--- src/rtl/key_round_ctrl_pkg.sv ---
// key_round_ctrl_pkg
//   Shared constants and types for the key/round sequencer and its datapath peers.
//   KEY_W   : subkey width produced by the key scheduler
//   state_t : sequencer state, fixed 3-bit encoding so other controllers can decode it
package key_round_ctrl_pkg;

    localparam int KEY_W = 8;

    typedef enum logic [2:0] {
        IDLE    = 3'd0,
        STEP    = 3'd1,
        WAIT    = 3'd2,
        PRESENT = 3'd3,
        DONE    = 3'd4
    } state_t;

endpackage

--- src/rtl/key_round_ctrl_if.sv ---
// key_round_ctrl_if
//   Round-key handshake from the sequencer to the cipher round datapath.
//   rk_valid/rk_ready : valid/ready handshake, transfer on valid & ready at an edge
//   rk_k1..rk_k3      : captured subkey triple
//   rk_round          : round index of the presented triple
//   rk_last           : presented triple belongs to the final round
//   master = sequencer side, slave = datapath side
interface key_round_ctrl_if #(
    parameter int KEY_W   = key_round_ctrl_pkg::KEY_W,
    parameter int ROUND_W = 5
);
    logic               rk_valid;
    logic               rk_ready;
    logic [KEY_W-1:0]   rk_k1;
    logic [KEY_W-1:0]   rk_k2;
    logic [KEY_W-1:0]   rk_k3;
    logic [ROUND_W-1:0] rk_round;
    logic               rk_last;

    modport master (
        output rk_valid, rk_k1, rk_k2, rk_k3, rk_round, rk_last,
        input  rk_ready
    );

    modport slave (
        input  rk_valid, rk_k1, rk_k2, rk_k3, rk_round, rk_last,
        output rk_ready
    );
endinterface

--- src/rtl/key_round_ctrl_reg.sv ---
// key_round_reg
//   Capture/hold register for one subkey triple plus its round index.
//   CLK, RST_N          : clock, async active-low clear
//   load                : capture d_* at the edge
//   d_k1..d_k3, d_round : values to capture
//   q_k1..q_k3, q_round : held values (kept until the next load)
module key_round_reg #(
    parameter int KEY_W   = 8,
    parameter int ROUND_W = 5
) (
    input  logic               CLK,
    input  logic               RST_N,
    input  logic               load,
    input  logic [KEY_W-1:0]   d_k1,
    input  logic [KEY_W-1:0]   d_k2,
    input  logic [KEY_W-1:0]   d_k3,
    input  logic [ROUND_W-1:0] d_round,
    output logic [KEY_W-1:0]   q_k1,
    output logic [KEY_W-1:0]   q_k2,
    output logic [KEY_W-1:0]   q_k3,
    output logic [ROUND_W-1:0] q_round
);
    always_ff @(posedge CLK or negedge RST_N) begin
        if (!RST_N) begin
            q_k1    <= '0;
            q_k2    <= '0;
            q_k3    <= '0;
            q_round <= '0;
        end else if (load) begin
            q_k1    <= d_k1;
            q_k2    <= d_k2;
            q_k3    <= d_k3;
            q_round <= d_round;
        end
    end
endmodule

--- src/rtl/key_round_ctrl.sv ---
// key_round_ctrl
//   Steps an external key scheduler once per round, captures its three subkeys and
//   presents them to the round datapath over valid/ready. NUM_ROUNDS rounds per
//   session, then a one-cycle done pulse.
//   CLK, RST_N         : clock, async active-low reset
//   start, abort       : session control (abort wins over everything)
//   busy, done         : status; done pulses once after the last transfer
//   ks_en              : scheduler step enable, one cycle per round
//   ks_k1..ks_k3       : scheduler subkeys, valid the cycle after ks_en
//   rk                 : round-key handshake (master side)
module key_round_ctrl #(
    parameter int NUM_ROUNDS = 16,
    parameter int ROUND_W    = 5,
    parameter int KEY_W      = key_round_ctrl_pkg::KEY_W
) (
    input  logic                 CLK,
    input  logic                 RST_N,
    input  logic                 start,
    input  logic                 abort,
    output logic                 busy,
    output logic                 done,
    output logic                 ks_en,
    input  logic [KEY_W-1:0]     ks_k1,
    input  logic [KEY_W-1:0]     ks_k2,
    input  logic [KEY_W-1:0]     ks_k3,
    key_round_ctrl_if.master     rk
);
    import key_round_ctrl_pkg::*;

    localparam logic [ROUND_W-1:0] LAST_RND = ROUND_W'(NUM_ROUNDS - 1);

    state_t             state;
    logic [ROUND_W-1:0] round;
    logic               valid_q;
    logic               last_q;
    logic               load;

    // Scheduler outputs settle one edge after ks_en; capture them on the WAIT edge
    // unless the session is being cancelled.
    assign load        = (state == WAIT) && !abort;
    assign rk.rk_valid = valid_q;
    assign rk.rk_last  = last_q;

    always_ff @(posedge CLK or negedge RST_N) begin
        if (!RST_N) begin
            state   <= IDLE;
            round   <= '0;
            busy    <= 1'b0;
            done    <= 1'b0;
            ks_en   <= 1'b0;
            valid_q <= 1'b0;
            last_q  <= 1'b0;
        end else begin
            done <= 1'b0;
            if (abort) begin
                state   <= IDLE;
                round   <= '0;
                busy    <= 1'b0;
                ks_en   <= 1'b0;
                valid_q <= 1'b0;
                last_q  <= 1'b0;
            end else begin
                case (state)
                    IDLE: if (start) begin
                        state <= STEP;
                        round <= '0;
                        busy  <= 1'b1;
                        ks_en <= 1'b1;
                    end
                    STEP: begin
                        state <= WAIT;
                        ks_en <= 1'b0;
                    end
                    WAIT: begin
                        state   <= PRESENT;
                        valid_q <= 1'b1;
                        last_q  <= (round == LAST_RND);
                    end
                    PRESENT: if (rk.rk_ready) begin
                        valid_q <= 1'b0;
                        last_q  <= 1'b0;
                        if (round == LAST_RND) begin
                            state <= DONE;
                            done  <= 1'b1;
                        end else begin
                            // counter stops at LAST_RND, so it can never wrap
                            round <= round + ROUND_W'(1);
                            state <= STEP;
                            ks_en <= 1'b1;
                        end
                    end
                    DONE: begin
                        state <= IDLE;
                        round <= '0;
                        busy  <= 1'b0;
                    end
                    default: begin
                        state <= IDLE;
                        busy  <= 1'b0;
                    end
                endcase
            end
        end
    end

    key_round_reg #(.KEY_W(KEY_W), .ROUND_W(ROUND_W)) u_reg (
        .CLK     (CLK),
        .RST_N   (RST_N),
        .load    (load),
        .d_k1    (ks_k1),
        .d_k2    (ks_k2),
        .d_k3    (ks_k3),
        .d_round (round),
        .q_k1    (rk.rk_k1),
        .q_k2    (rk.rk_k2),
        .q_k3    (rk.rk_k3),
        .q_round (rk.rk_round)
    );
endmodule

--- src/flat_wrapper.sv ---
// flat-port wrapper written by rule: the top's interface ports become plain ports
module key_round_ctrl_flat import key_round_ctrl_pkg::*;
#(
    parameter int NUM_ROUNDS = 16,
    parameter int ROUND_W    = 5,
    parameter int KEY_W      = key_round_ctrl_pkg::KEY_W
)
  (CLK, RST_N, start, abort, busy, done, ks_en, ks_k1, ks_k2, ks_k3, rk_rk_valid, rk_rk_k1, rk_rk_k2, rk_rk_k3, rk_rk_round, rk_rk_last, rk_rk_ready);
  key_round_ctrl_if #(.KEY_W(KEY_W), .ROUND_W(ROUND_W)) rk_i ();
  input  logic CLK;
  input  logic RST_N;
  input  logic start;
  input  logic abort;
  output logic busy;
  output logic done;
  output logic ks_en;
  input  logic [KEY_W-1:0] ks_k1;
  input  logic [KEY_W-1:0] ks_k2;
  input  logic [KEY_W-1:0] ks_k3;
  output wire logic [$bits(rk_i.rk_valid)-1:0] rk_rk_valid;
  output wire logic [$bits(rk_i.rk_k1)-1:0] rk_rk_k1;
  output wire logic [$bits(rk_i.rk_k2)-1:0] rk_rk_k2;
  output wire logic [$bits(rk_i.rk_k3)-1:0] rk_rk_k3;
  output wire logic [$bits(rk_i.rk_round)-1:0] rk_rk_round;
  output wire logic [$bits(rk_i.rk_last)-1:0] rk_rk_last;
  input wire logic [$bits(rk_i.rk_ready)-1:0] rk_rk_ready;
  assign rk_rk_valid = rk_i.rk_valid;
  assign rk_rk_k1 = rk_i.rk_k1;
  assign rk_rk_k2 = rk_i.rk_k2;
  assign rk_rk_k3 = rk_i.rk_k3;
  assign rk_rk_round = rk_i.rk_round;
  assign rk_rk_last = rk_i.rk_last;
  assign rk_i.rk_ready = rk_rk_ready;
  key_round_ctrl #(.NUM_ROUNDS(NUM_ROUNDS), .ROUND_W(ROUND_W), .KEY_W(KEY_W)) u_core (.CLK(CLK), .RST_N(RST_N), .start(start), .abort(abort), .busy(busy), .done(done), .ks_en(ks_en), .ks_k1(ks_k1), .ks_k2(ks_k2), .ks_k3(ks_k3), .rk(rk_i));
endmodule
--- config.mk ---
export PLATFORM = ihp-sg13g2
export DESIGN_NAME = key_round_ctrl_flat
export DESIGN_NICKNAME = d
export VERILOG_FILES = /design/src/rtl/key_round_ctrl_pkg.sv /design/src/rtl/key_round_ctrl_if.sv /design/src/rtl/key_round_ctrl_reg.sv /design/src/rtl/key_round_ctrl.sv /design/src/flat_wrapper.sv
export SDC_FILE = /design/constraint.sdc
export NUM_CORES = 1
export LEC_CHECK = 0
export BUFFER_PORTS_ARGS = -buffer_cell sg13g2_buf_2
export CORE_MARGIN = 20
export CORE_UTILIZATION = 55
export DETAILED_ROUTE_END_ITERATION = 10
export PLACE_DENSITY = 0.85
export SYNTH_ARGS = -nofsm -noshare
export SYNTH_HDL_FRONTEND = slang
export SYNTH_HIERARCHICAL = 1
export SYNTH_SLANG_ARGS = --single-unit
--- constraint.sdc ---
create_clock -name CLK -period 3.13 [get_ports CLK]
set_clock_uncertainty 0.05 [all_clocks]
set_input_delay 0.4695 -clock CLK [delete_from_list [all_inputs] [get_ports CLK]]
set_output_delay 0.4695 -clock CLK [all_outputs]
set_load 0.02 [all_outputs]
After elaboration in Yosys (flattened, before gate mapping)
Cells that the tools add are included.
- flip-flop bits (word level): 42
- input bits: 29
- output and inout port bits: 34
- word-level logic and storage cells: 59
- add/subtract/negate cells: 1
- equality and inequality tests: 9
- mux-type cells: 26
- reductions and logical operators: 12
- operator list (operator ; number):
    5-bit 2-to-1 mux ; 4
    5-bit case mux with 3 select lines ; 1
    1-bit 2-to-1 mux ; 12
    3-bit 2-to-1 mux ; 4
    3-bit case mux with 4 select lines ; 1
    3-bit != test, second input constant ; 3
    4-bit AND reduction ; 2
    4-bit nonzero test ; 2
    3-bit by 2-bit == test with 1-bit output, second input constant ; 2
    1-bit case mux with 2 select lines ; 3
    2-bit AND reduction ; 3
    5-bit by 1-bit adder with 5-bit output, second input constant ; 1
    5-bit by 4-bit == test with 1-bit output, second input constant ; 1
    3-bit by 1-bit == test with 1-bit output, second input constant ; 1
    3-bit == test, second input constant ; 1
    3-bit logical NOT ; 1
    1-bit case mux with 3 select lines ; 1
    3-bit nonzero test ; 1
    3-bit OR reduction ; 1
    2-bit by 1-bit != test with 1-bit output, second input constant ; 1
    1-bit logical AND ; 1
    1-bit logical NOT ; 1

Depth between registers and ports, before layout
Gate-level depths: netlist of run 1.
- depth in word-level cells: 5
- mapped depth: 6
- depth with buffers taken out: 4

Modules after synthesis
Netlist of run 1, hierarchy kept.
- by module, submodules not included (module ; times used ; cells each ; area each (µm²) ; sequential area each (µm²)):
    key_round_reg ; 1 ; 61 ; 2077.5 ; 1420.7
    key_round_ctrl ; 1 ; 76 ; 1233.8 ; 636.9

Least setup slack after synthesis of run 1
OpenSTA, ideal clock, no wires.
- path kind: input -> register
- from: input abort
- to: register u_core.round[3]
- setup time: 0.129 ns
- arrival time: 1.012 ns
- required time: 2.951 ns
- slack: 1.938 ns
- cell stages on the path: 5
- path buffers: 1
- cell sequence: or2_1 > buf_4 > nor3_2 > nand4_1 > o21ai_1
- word-level cells in the longest chain between the ends: 2
- elaborated cells between the ends (all ways): 6
- those cells by class: eq/ne (3); mux (1); reduce/logical (2)
- RTL lines (element ; RTL line ; RTL):
    start: declaration ; flat_wrapper.sv:13 ; input logic abort;
    3-bit != test (no source line) or 4-bit nonzero test (tied branches) ; n/a ;
    4-bit AND reduction (no source line) ; n/a ;
    end signal: assignment ; key_round_ctrl.sv:87 ; round <= round + ROUND_W'(1);
    end: declaration ; key_round_ctrl.sv:33 ; logic [ROUND_W-1:0] round;
Several ways; a longest one is shown, not always the timed one.
A chain may end at the register's enable or synchronous reset.

Final worst setup path of run 1
- from: register u_core.state[1]
- to: register u_core.u_reg.q_k2[4]
- word-level cells in the longest chain between the ends: 2
- RTL lines (element ; RTL line ; RTL):
    start: declaration ; key_round_ctrl.sv:32 ; state_t state;
    start signal: assignment ; key_round_ctrl.sv:46 ; state <= IDLE;
    start signal: assignment ; key_round_ctrl.sv:56 ; state <= IDLE;
    start signal: assignment ; key_round_ctrl.sv:65 ; state <= STEP;
    3-bit by 2-bit == test with 1-bit output ; key_round_ctrl.sv:40 ; assign load = (state == WAIT) && !abort;
    1-bit logical AND ; key_round_ctrl.sv:40 ;
    net u_core.load ; key_round_ctrl.sv:36 ; logic load;
    end signal: assignment ; key_round_ctrl_reg.sv:31 ; q_k2 <= d_k2;
    end: declaration ; key_round_ctrl_reg.sv:19 ; output logic [KEY_W-1:0] q_k2,
The timed path passes the listed nets, and every way through them passes these cells.

==> flow_summary.toml, run 1 <==
[sta]
max_slew_margin_pct = 85.28
fin_tns_setup_ps = 0
setup_viol = 0
rsz0062_at_grt = "false"
max_freq_mhz = 651.3
fin_crit_sh_pct = 49.05
worst_pin_slew_ps = 369.2
layout_min_cycle_time_ps = 1535
hold_viol_final = 0
slew_violations = 0
finalWorstSetupSlack_ps = 1595
hold_ws_ps = 240.2
drv_fanout = 0

[layout]
drive_gt1_share_pct = 36.65
multi_input_area_mm2 = 0.001080
regArea_mm2 = 0.002058
fin_area_mm2 = 0.003972
area.growth.synth_to_final_pct = 19.95
fillers = 241
post-route-util_pct = 71.56
nets = 246
layout_commonest_cell = "buf_2"
stdcell_count = 221
n_antenna_cell = 0
final_cell_mix = "buf_2, dfrbpq_1, mux2_1, buf_1, inv_1"

[cts]
clock_path_buffers = 2
cts_hold_buf = 0
ctsResizeCount = 0
clockRootBuffer = "buf_4"
path_clk_slew_ps = 40
cts.sinks = 42
insertion_delay_ps = 220
htree_levels = 3
cts_tree = "built"
numCtsBuffers = 9
cts_setup_buffers = 0

[synth]
synth-seq-cells = 42
synthCells = 137
yosys_warnings = 5
ys_types = 24
syn_area_mm2 = 0.003311
ys_seq_area_share_pct = 62.14
avgSynthCellArea_um2 = 24.17
syn_nets = 166

[placement]
io_buffer_count = 62
place_ws_ps = 1542
dp_cells = 206
hpwl_um = 4927
placed_area_mm2 = 0.003808
place.gp.congestion = 0.5711

[route]
vias = 1312
drtAntennaViolNets = 0
drcViolationCount = 0
wl_per_cell_um = 27.68
drt-initial-drc-count = 61
routed_wl_um = 6117
dr.pass1.iters = 4
detail_route.vias_per_cell = 5.937

[global_routing]
track_usage_pct = 6.185
grtUsagemetal4_pct = 0
groute.layer.metal2.usage_pct = 16.64
grt_pass1_vias = 1356
gr-max-usage-layer = "Metal2"
grt_antenna_before_repair = 0
use_metal3_pct = 9.072
grt_pass1_wl_um = 9388
grt_remaining_overflow = 0
grt_max_degree = 9

[pwr]
power_density_mw_per_mm2 = 356.8
irDropWorstVdd_uv = 1549
power_mw = 1.417
p_leak_nw = 126.3

[critical_path]
max_stage_delay_ps = 260
endpoint_kind = "flip-flop"
cp.arrival_ps = 1590
r2r_setup_slack_ps = 1590
cp_data_required_time_ps = 3180
crit_slowest_cell = "dfrbpq_1"
critPathTopFamily = "buffers and inverters"
cp_num_buf_inv = 2
critPathMaxFanout = 8
cp-start-kind = "flip-flop"
crit_chain = "nor2b_1 -> nand2b_1 -> nor2_1 -> buf_1 -> buf_1 -> mux2_1"
critical_path_class = "reg -> reg"
cp_common_cell = "buf_1"

[die]
die_h_um = 117.6
die-area_mm2 = 0.01383
tap_cells = 0
core_mm2 = 0.005550
rows = 19
initial_core_util_pct = 59.66
die_width_um = 117.6
ios = 63

[outcome]
status = "completed"

[hold_path]
hp-class = "reg -> reg"

[flow_run]
maxCapViolCount = 0
==> synthesized netlist by cell type <==
master    number  area (um2)
dfrbpq_1      42        2058
mux2_1        20       362.9
mux2_2         9       179.6
o21ai_1        9       81.65
a21oi_1        7       63.50
nor2_1         7       50.80
nor2b_1        6       54.43
inv_1          4       21.77
nand2_1        4       29.03
nand2b_1       4       36.29
and2_1         3       27.22
nand4_1        3       32.66
nor3_1         3       27.22
or2_1          3       27.22
a221oi_1       2       29.03
buf_16         2       90.72
buf_8          2       47.17
and4_1         1       14.52
buf_4          1       14.52
nand3_1        1       9.072
nand3b_1       1       12.70
nor3_2         1       16.33
nor4_1         1       10.89
or4_1          1       14.52
==> state kept, by name (all words and copies together) (netlist names), 3 cells and up <==
signal and cells:
u_core/state 3, u_core/u_reg/q_round 5, u_core/u_reg/q_k3 8, u_core/u_reg/q_k1 8, u_core/u_reg/q_k2 8, u_core/round 5
==> area by class of cell <==
type / count / share of cell area, %
Sequential cell: 42 / 51.80
Multi-Input combinational cell: 86 / 27.18
Timing Repair Buffer: 74 / 16.35
Clock buffer: 9 / 3.289
Clock inverter: 6 / 0.8223
Inverter: 4 / 0.5482
==> worst reg2reg max path, delay by kind of cell, from the launching register on <==
family | cells | stage delay, ps
buffers and inverters | 2 | 480
flip-flops | 1 | 260
multiplexers | 1 | 210
AND/OR/NAND/NOR | 3 | 430
==> metal layers <==
metal   vias to the layer above  wire length (um)  share of wire, %
Metal5                        -                 0                 0
Metal4                        0               131               2.1
Metal3                       31              2599                42
Metal2                      594              3386                55
Metal1                      687                 -                 -
==> worst paths after layout <==
| check | endpoint | depth (start not counted) | from |
|---|---|---|---|
| worst max-delay path | u_core/u_reg/q_k2[4] | 6 | u_core/state[1] |
| worst min-delay path | u_core/busy | 2 | u_core/busy |
| worst max register to register | u_core/u_reg/q_k2[4] | 6 | u_core/state[1] |
| worst min register to register | u_core/busy | 2 | u_core/busy |
| max in group asynchronous | u_core/u_reg/q_k3[4] | 4 | RST_N |
| min in group asynchronous | u_core/u_reg/q_k3[7] | 1 | RST_N |
==> power breakdown <==
part / internal (mW) / switching (mW)
sequential: 0.875 / 0.0400
combinational: 0.132 / 0.139
clock: 0.111 / 0.120
total: 1.12 / 0.299
==> cells by family after synthesis <==
family / after synthesis / share of synthesized area (%)
and+or+nand+nor: 39 / 10.96
muxes: 29 / 16.38
buffers and inverters: 9 / 5.260
DFF: 42 / 62.14
AOI/OAI and AO/OA: 18 / 5.260
(Power assumes the default switching activity.)
==> run 2: changes to the inputs <==
--- a/config.mk
+++ b/config.mk
@@ -5,11 +5,12 @@
 export SDC_FILE = /design/constraint.sdc
 export NUM_CORES = 1
 export LEC_CHECK = 0
+export ABC_AREA = 1
 export BUFFER_PORTS_ARGS = -buffer_cell sg13g2_buf_2
 export CORE_MARGIN = 20
-export CORE_UTILIZATION = 55
+export CORE_UTILIZATION = 52
 export DETAILED_ROUTE_END_ITERATION = 10
-export PLACE_DENSITY = 0.85
+export PLACE_DENSITY = 0.79
 export SYNTH_ARGS = -nofsm -noshare
 export SYNTH_HDL_FRONTEND = slang
 export SYNTH_HIERARCHICAL = 1
==> constraint.sdc (replaced) <==
create_clock -name CLK -period 1.46 [get_ports CLK]
set_clock_uncertainty 0.05 [all_clocks]
set_input_delay 0.219 -clock CLK [delete_from_list [all_inputs] [get_ports CLK]]
set_output_delay 0.219 -clock CLK [all_outputs]
set_load 0.02 [all_outputs]
==> run 2 against run 1 <==
Design area grew 6.3%. Via count grew 18%. Sequential cell count is the same. Combinational power grew to 3.3 times the previous value. Synthesized cell count grew 54%. Power grew to 2.5 times the previous value. Setup slack lost 1300 ps. Fmax grew 29%. Wire length grew 6.0%.
==> flow_summary.toml, run 2 <==
[route]
dr.pass1.iters = 4
wl_per_cell_um = 21.91
drcViolationCount = 0
metal2_length_um = 3445
metal3WireLength_um = 2947
drtAntennaViolNets = 0
vias = 1542
drt-initial-drc-count = 72
detail_route.vias_per_cell = 5.209
wl_metal4_um = 87
routed_wl_um = 6484

[critical_path]
critPathMaxFanout = 8
cp_data_required_time_ps = 1510
cp_num_buf_inv = 3
crit_slowest_cell = "dfrbpq_1"
critical_path_class = "reg -> reg"
crit_chain = "nor2_1 -> nand2_1 -> nor2_1 -> buf_1 -> inv_4 -> buf_1 -> nand2_1 -> nand2_1"
timing.rr.end = "u_core/u_reg/q_k2[7]"
cp_common_cell = "nand2_1"
timing.rr.start = "u_core/state[0]"
cp.arrival_ps = 1240
reg2reg_depth = 8
critPathTopFamily = "buffers and inverters"
max_stage_delay_ps = 220
r2r_setup_slack_ps = 270
endpoint_kind = "flip-flop"
cp-start-kind = "flip-flop"

[die]
core_mm2 = 0.006516
die_h_um = 122.4
die-area_mm2 = 0.01497
tap_cells = 0
ios = 63
rows = 21
initial_core_util_pct = 54.14
die_width_um = 122.4

[pwr]
irDropWorstVdd_uv = 6173
power_density_mw_per_mm2 = 846.7
power_mw = 3.573
p_leak_nw = 164.4

[synth]
synth.most_common_cell = "nand2_1"
syn_area_mm2 = 0.003527
synth-seq-cells = 42
synthFlopType = "dfrbpq_1"
yosys_warnings = 5
synthCells = 211
avgSynthCellArea_um2 = 16.72
yosysTopAreaCell = "dfrbpq_1"
ys_types = 20
ys_seq_area_share_pct = 58.33
synth_commonest_cells = "nand2_1, dfrbpq_1, nand2_2"
syn_nets = 240
synth_top_area_share_pct = 58.33
yosys-top-cells-area = "dfrbpq_1, nand2_1, nand2_2, nand3_1, nor2_1"

[layout]
nets = 321
final_cell_mix = "nand2_1, buf_2, dfrbpq_1, nand2_2"
drive_gt1_share_pct = 33.78
n_antenna_cell = 0
fillers = 358
area.growth.synth_to_final_pct = 19.65
post-route-util_pct = 64.77
top_regs = "u_core/u_reg/q_k1: 8 flops, u_core/u_reg/q_k2: 8 flops, u_core/u_reg/q_k3: 8 flops"
layout_commonest_cell = "nand2_1"

[sta]
fin_tns_setup_ps = 0
hold_ws_ps = 112.5
drv_fanout = 0
layout_min_cycle_time_ps = 1190
fin_crit_sh_pct = 81.49
slew_violations = 0
rsz0062_at_grt = "false"
worst_pin_slew_ps = 217.0
finalWorstSetupSlack_ps = 270.3
hold_viol_final = 0
max_slew_margin_pct = 91.34
setup_viol = 0
max_freq_mhz = 840.5

[global_routing]
grt_remaining_overflow = 0
grt_max_degree = 9
grtUsagemetal4_pct = 0
grt_pass1_vias = 1618
use_metal3_pct = 10.21
groute.layer.metal2.usage_pct = 15.35
track_usage_pct = 6.240
grt_antenna_before_repair = 0
gr-max-usage-layer = "Metal2"
grt_pass1_wl_um = 10080

[cts]
cts_tree = "built"
cts_setup_buffers = 0
clockRootBuffer = "buf_4"
clock_path_buffers = 2
numCtsBuffers = 9
htree_levels = 3
insertion_delay_ps = 220
path_clk_slew_ps = 40
ctsResizeCount = 0
cts.sinks = 42
cts_hold_buf = 0

[hold_path]
worstHoldStart = "ks_k3[1]"
worstHoldPathCells = 3
hp-class = "in -> reg"
whs_endpoint = "u_core/u_reg/q_k3[1]"

[placement]
place_ws_ps = 271.2
place.gp.congestion = 0.5046
hpwl_um = 5239
io_buffer_count = 62

[outcome]
status = "completed"

[flow_run]
maxCapViolCount = 0
## run 2: cells by family after synthesis
group           count (synthesis)  synth area share (%)
compound gates                 10                 2.725
simple gates                  141                 32.87
flops                          42                 58.33
buf+inv                        18                 6.070
## run 2: layout make-up
type | count | area (um2) | area share, %
multi-input combinational | 151 | 1256 | 29.75
clock inverter | 6 | 32.66 | 0.7739
clock buffer | 9 | 130.6 | 3.095
timing repair buffer | 76 | 664.1 | 15.74
sequential | 42 | 2058 | 48.75
inverter | 12 | 79.83 | 1.892
## run 2: per-stage QoR
stage          area [um2]  instances
2_1_floorplan        3527        211
3_3_place_gp         4057        281
3_5_place_dp         4057        281
4_1_cts              4220        296
5_1_grt              4220        296
6_report             4220        296
## run 2: per-layer routing
metal,up-vias,part of all wire (%)
Metal4,2,1.3
Metal2,667,53
Metal5,-,0.062
Metal1,856,-
Metal3,17,45
## run 2: worst min-delay path: cells and delay by family
family / cells / cell delay [ps]
simple gates: 2 / 70
buf+inv: 1 / 60
## run 2: worst max path at each step
stage | startpoint | endpoint | depth (start not counted)
after CTS | u_core/state[2] | u_core/u_reg/q_k2[7] | 8
after global placement | u_core/state[2] | u_core/u_reg/q_k1[6] | 7
after floorplan | u_core/state[2] | u_core/u_reg/q_k1[0] | 7
after global routing | u_core/state[2] | u_core/u_reg/q_k1[5] | 7
final | u_core/state[0] | u_core/u_reg/q_k2[7] | 8
after detailed placement | u_core/state[0] | u_core/u_reg/q_k2[7] | 8
## run 2: power by group
| group | total (mW) | internal, mW | switching (mW) |
|---|---|---|---|
| clock network | 0.485 | 0.238 | 0.247 |
| logic | 0.889 | 0.362 | 0.527 |
| registers | 2.20 | 2.06 | 0.137 |
| total | 3.57 | 2.66 | 0.910 |
==> run 3: changes to the inputs <==
==> constraint.sdc (replaced) <==
create_clock -name CLK -period 1.2 [get_ports CLK]
set_clock_uncertainty 0.05 [all_clocks]
set_input_delay 0.18 -clock CLK [delete_from_list [all_inputs] [get_ports CLK]]
set_output_delay 0.18 -clock CLK [all_outputs]
set_load 0.02 [all_outputs]
==> run 3 against run 2 <==
Count of clock-buffer cells in the layout did not move. Combinational power grew 24%. Global-route usage down 0.12 points. Via count is 0.58% higher. Non-clock buffer count up 5. Largest cell class unchanged.
==> flow_summary.toml, run 3 (synthesized netlist as in run 2, its figures left out) <==
[hold_path]
worstHoldStart = "ks_k3[6]"
worstHoldPathCells = 3
whs_endpoint = "u_core/u_reg/q_k3[6]"
hp-class = "in -> reg"

[global_routing]
grt_pass1_vias = 1635
track_usage_pct = 6.120
grt_antenna_before_repair = 0
grt_remaining_overflow = 0
grt_max_degree = 9
grt_pass1_wl_um = 9856

[critical_path]
endpoint_kind = "flip-flop"
cp_data_required_time_ps = 1260
max_stage_delay_ps = 250
cp_num_buf_inv = 1
timing.rr.start = "u_core/state[1]"
reg2reg_depth = 7
timing.rr.end = "u_core/round[4]"
cp.arrival_ps = 1160
r2r_setup_slack_ps = 100
crit_chain = "nand3_1 -> nor2_2 -> nand2_2 -> nand3_1 -> buf_4 -> nor2b_1 -> nor2b_1"
cp-start-kind = "flip-flop"
critPathTopFamily = "simple AND/OR/NAND/NOR gates"
crit_slowest_cell = "dfrbpq_1"
critPathMaxFanout = 6
crit_cells = 7
critical_path_class = "reg -> reg"

[layout]
post-route-util_pct = 65.78
stdcell_count = 301
regArea_mm2 = 0.002058
drive_gt1_share_pct = 34.55
final_cell_mix = "nand2_1, buf_2, dfrbpq_1, nand2_2, buf_1"
n_antenna_cell = 0
multi_input_area_mm2 = 0.001259
area.growth.synth_to_final_pct = 21.50
fillers = 343
top_regs = "u_core/u_reg/q_k1: 8 flops, u_core/u_reg/q_k2: 8 flops, u_core/u_reg/q_k3: 8 flops"
layout_commonest_cell = "nand2_1"
nets = 326

[sta]
layout_min_cycle_time_ps = 1095
rsz0062_at_grt = "false"
fin_tns_setup_ps = 0
max_slew_margin_pct = 90.88
hold_viol_final = 0
finalWorstSetupSlack_ps = 104.7
slew_violations = 0
setup_viol = 0
drv_fanout = 0
fin_crit_sh_pct = 91.27
worst_pin_slew_ps = 228.7
max_freq_mhz = 913.0

[cts]
insertion_delay_ps = 230
numCtsBuffers = 9
cts.sinks = 42
cts_hold_buf = 0
cts_tree = "built"
path_clk_slew_ps = 40
clockRootBuffer = "buf_4"
clock_path_buffers = 2
htree_levels = 3

[die]
ios = 63
die_h_um = 122.4
initial_core_util_pct = 54.14
die_width_um = 122.4
tap_cells = 0
rows = 21
core_mm2 = 0.006516
die-area_mm2 = 0.01497

[route]
detail_route.vias_per_cell = 5.153
drcViolationCount = 0
drt-initial-drc-count = 65
routed_wl_um = 6375
wl_metal4_um = 28
wl_per_cell_um = 21.18
dr.pass1.iters = 4
vias = 1551
metal2_length_um = 3246
metal3WireLength_um = 3100
drtAntennaViolNets = 0

[placement]
dp_cells = 285
place.gp.congestion = 0.5037
place_ws_ps = 115.8
hpwl_um = 5126
io_buffer_count = 62

[pwr]
p_leak_nw = 161.6
power_mw = 4.387
power_density_mw_per_mm2 = 1024
irDropWorstVdd_uv = 8649

[outcome]
status = "completed"

[flow_run]
maxCapViolCount = 0
## run 3: cell count changes in the layout (fill, tap and decap cells not counted), sizes merged
cell	change
buf	+5
## run 3: stage by stage
step / cell area (um2) / hold WS, ps
after CTS: 4267 / 54.69
after floorplan: 3527 / 227.0
final: 4286 / 62.25
after global routing: 4286 / 43.61
after detailed placement: 4104 / 228.8
after global placement: 4104 / 224.7
## run 3: where the power goes
part,internal (mW),switching (mW)
clock,0.290,0.324
sequential,2.51,0.162
combinational,0.463,0.640
## run 3: layout make-up
class / instances / share of cell area [%]
clock buffer: 9 / 3.048
clock inverter: 6 / 0.7621
inverter: 12 / 1.863
multi-input combinational: 151 / 29.38
sequential: 42 / 48.01
timing repair buffer: 81 / 16.93
## run 3: routing by layer
layer	global-route usage, %	vias up	part of all wire [%]
Metal4	0	0	0.44
Metal3	10.16	7	49
Metal1	-	862	-
Metal2	14.87	682	51
Metal5	0	-	0
## run 3: how the worst max path moves through the flow
stage                          from                    to  slack, ps
finish              u_core/state[1]       u_core/round[4]        100
global route        u_core/state[0]  u_core/u_reg/q_k1[7]         10
CTS                 u_core/state[2]  u_core/u_reg/q_k2[7]        100
detailed placement  u_core/state[2]  u_core/u_reg/q_k2[7]        120
global placement    u_core/state[2]  u_core/u_reg/q_k1[2]        130
floorplan           u_core/state[2]  u_core/u_reg/q_k1[0]        170
## run 3: what timing repair did
action | in CTS | in global routing
setup buffers | 0 | 1
resized for setup | 0 | 1
setup endpoints to repair | 0 | 20
## run 3: worst min-delay path, stage by stage
cell and delay [ps]:
buf_2 60, nand2_1 30, nand2_1 40
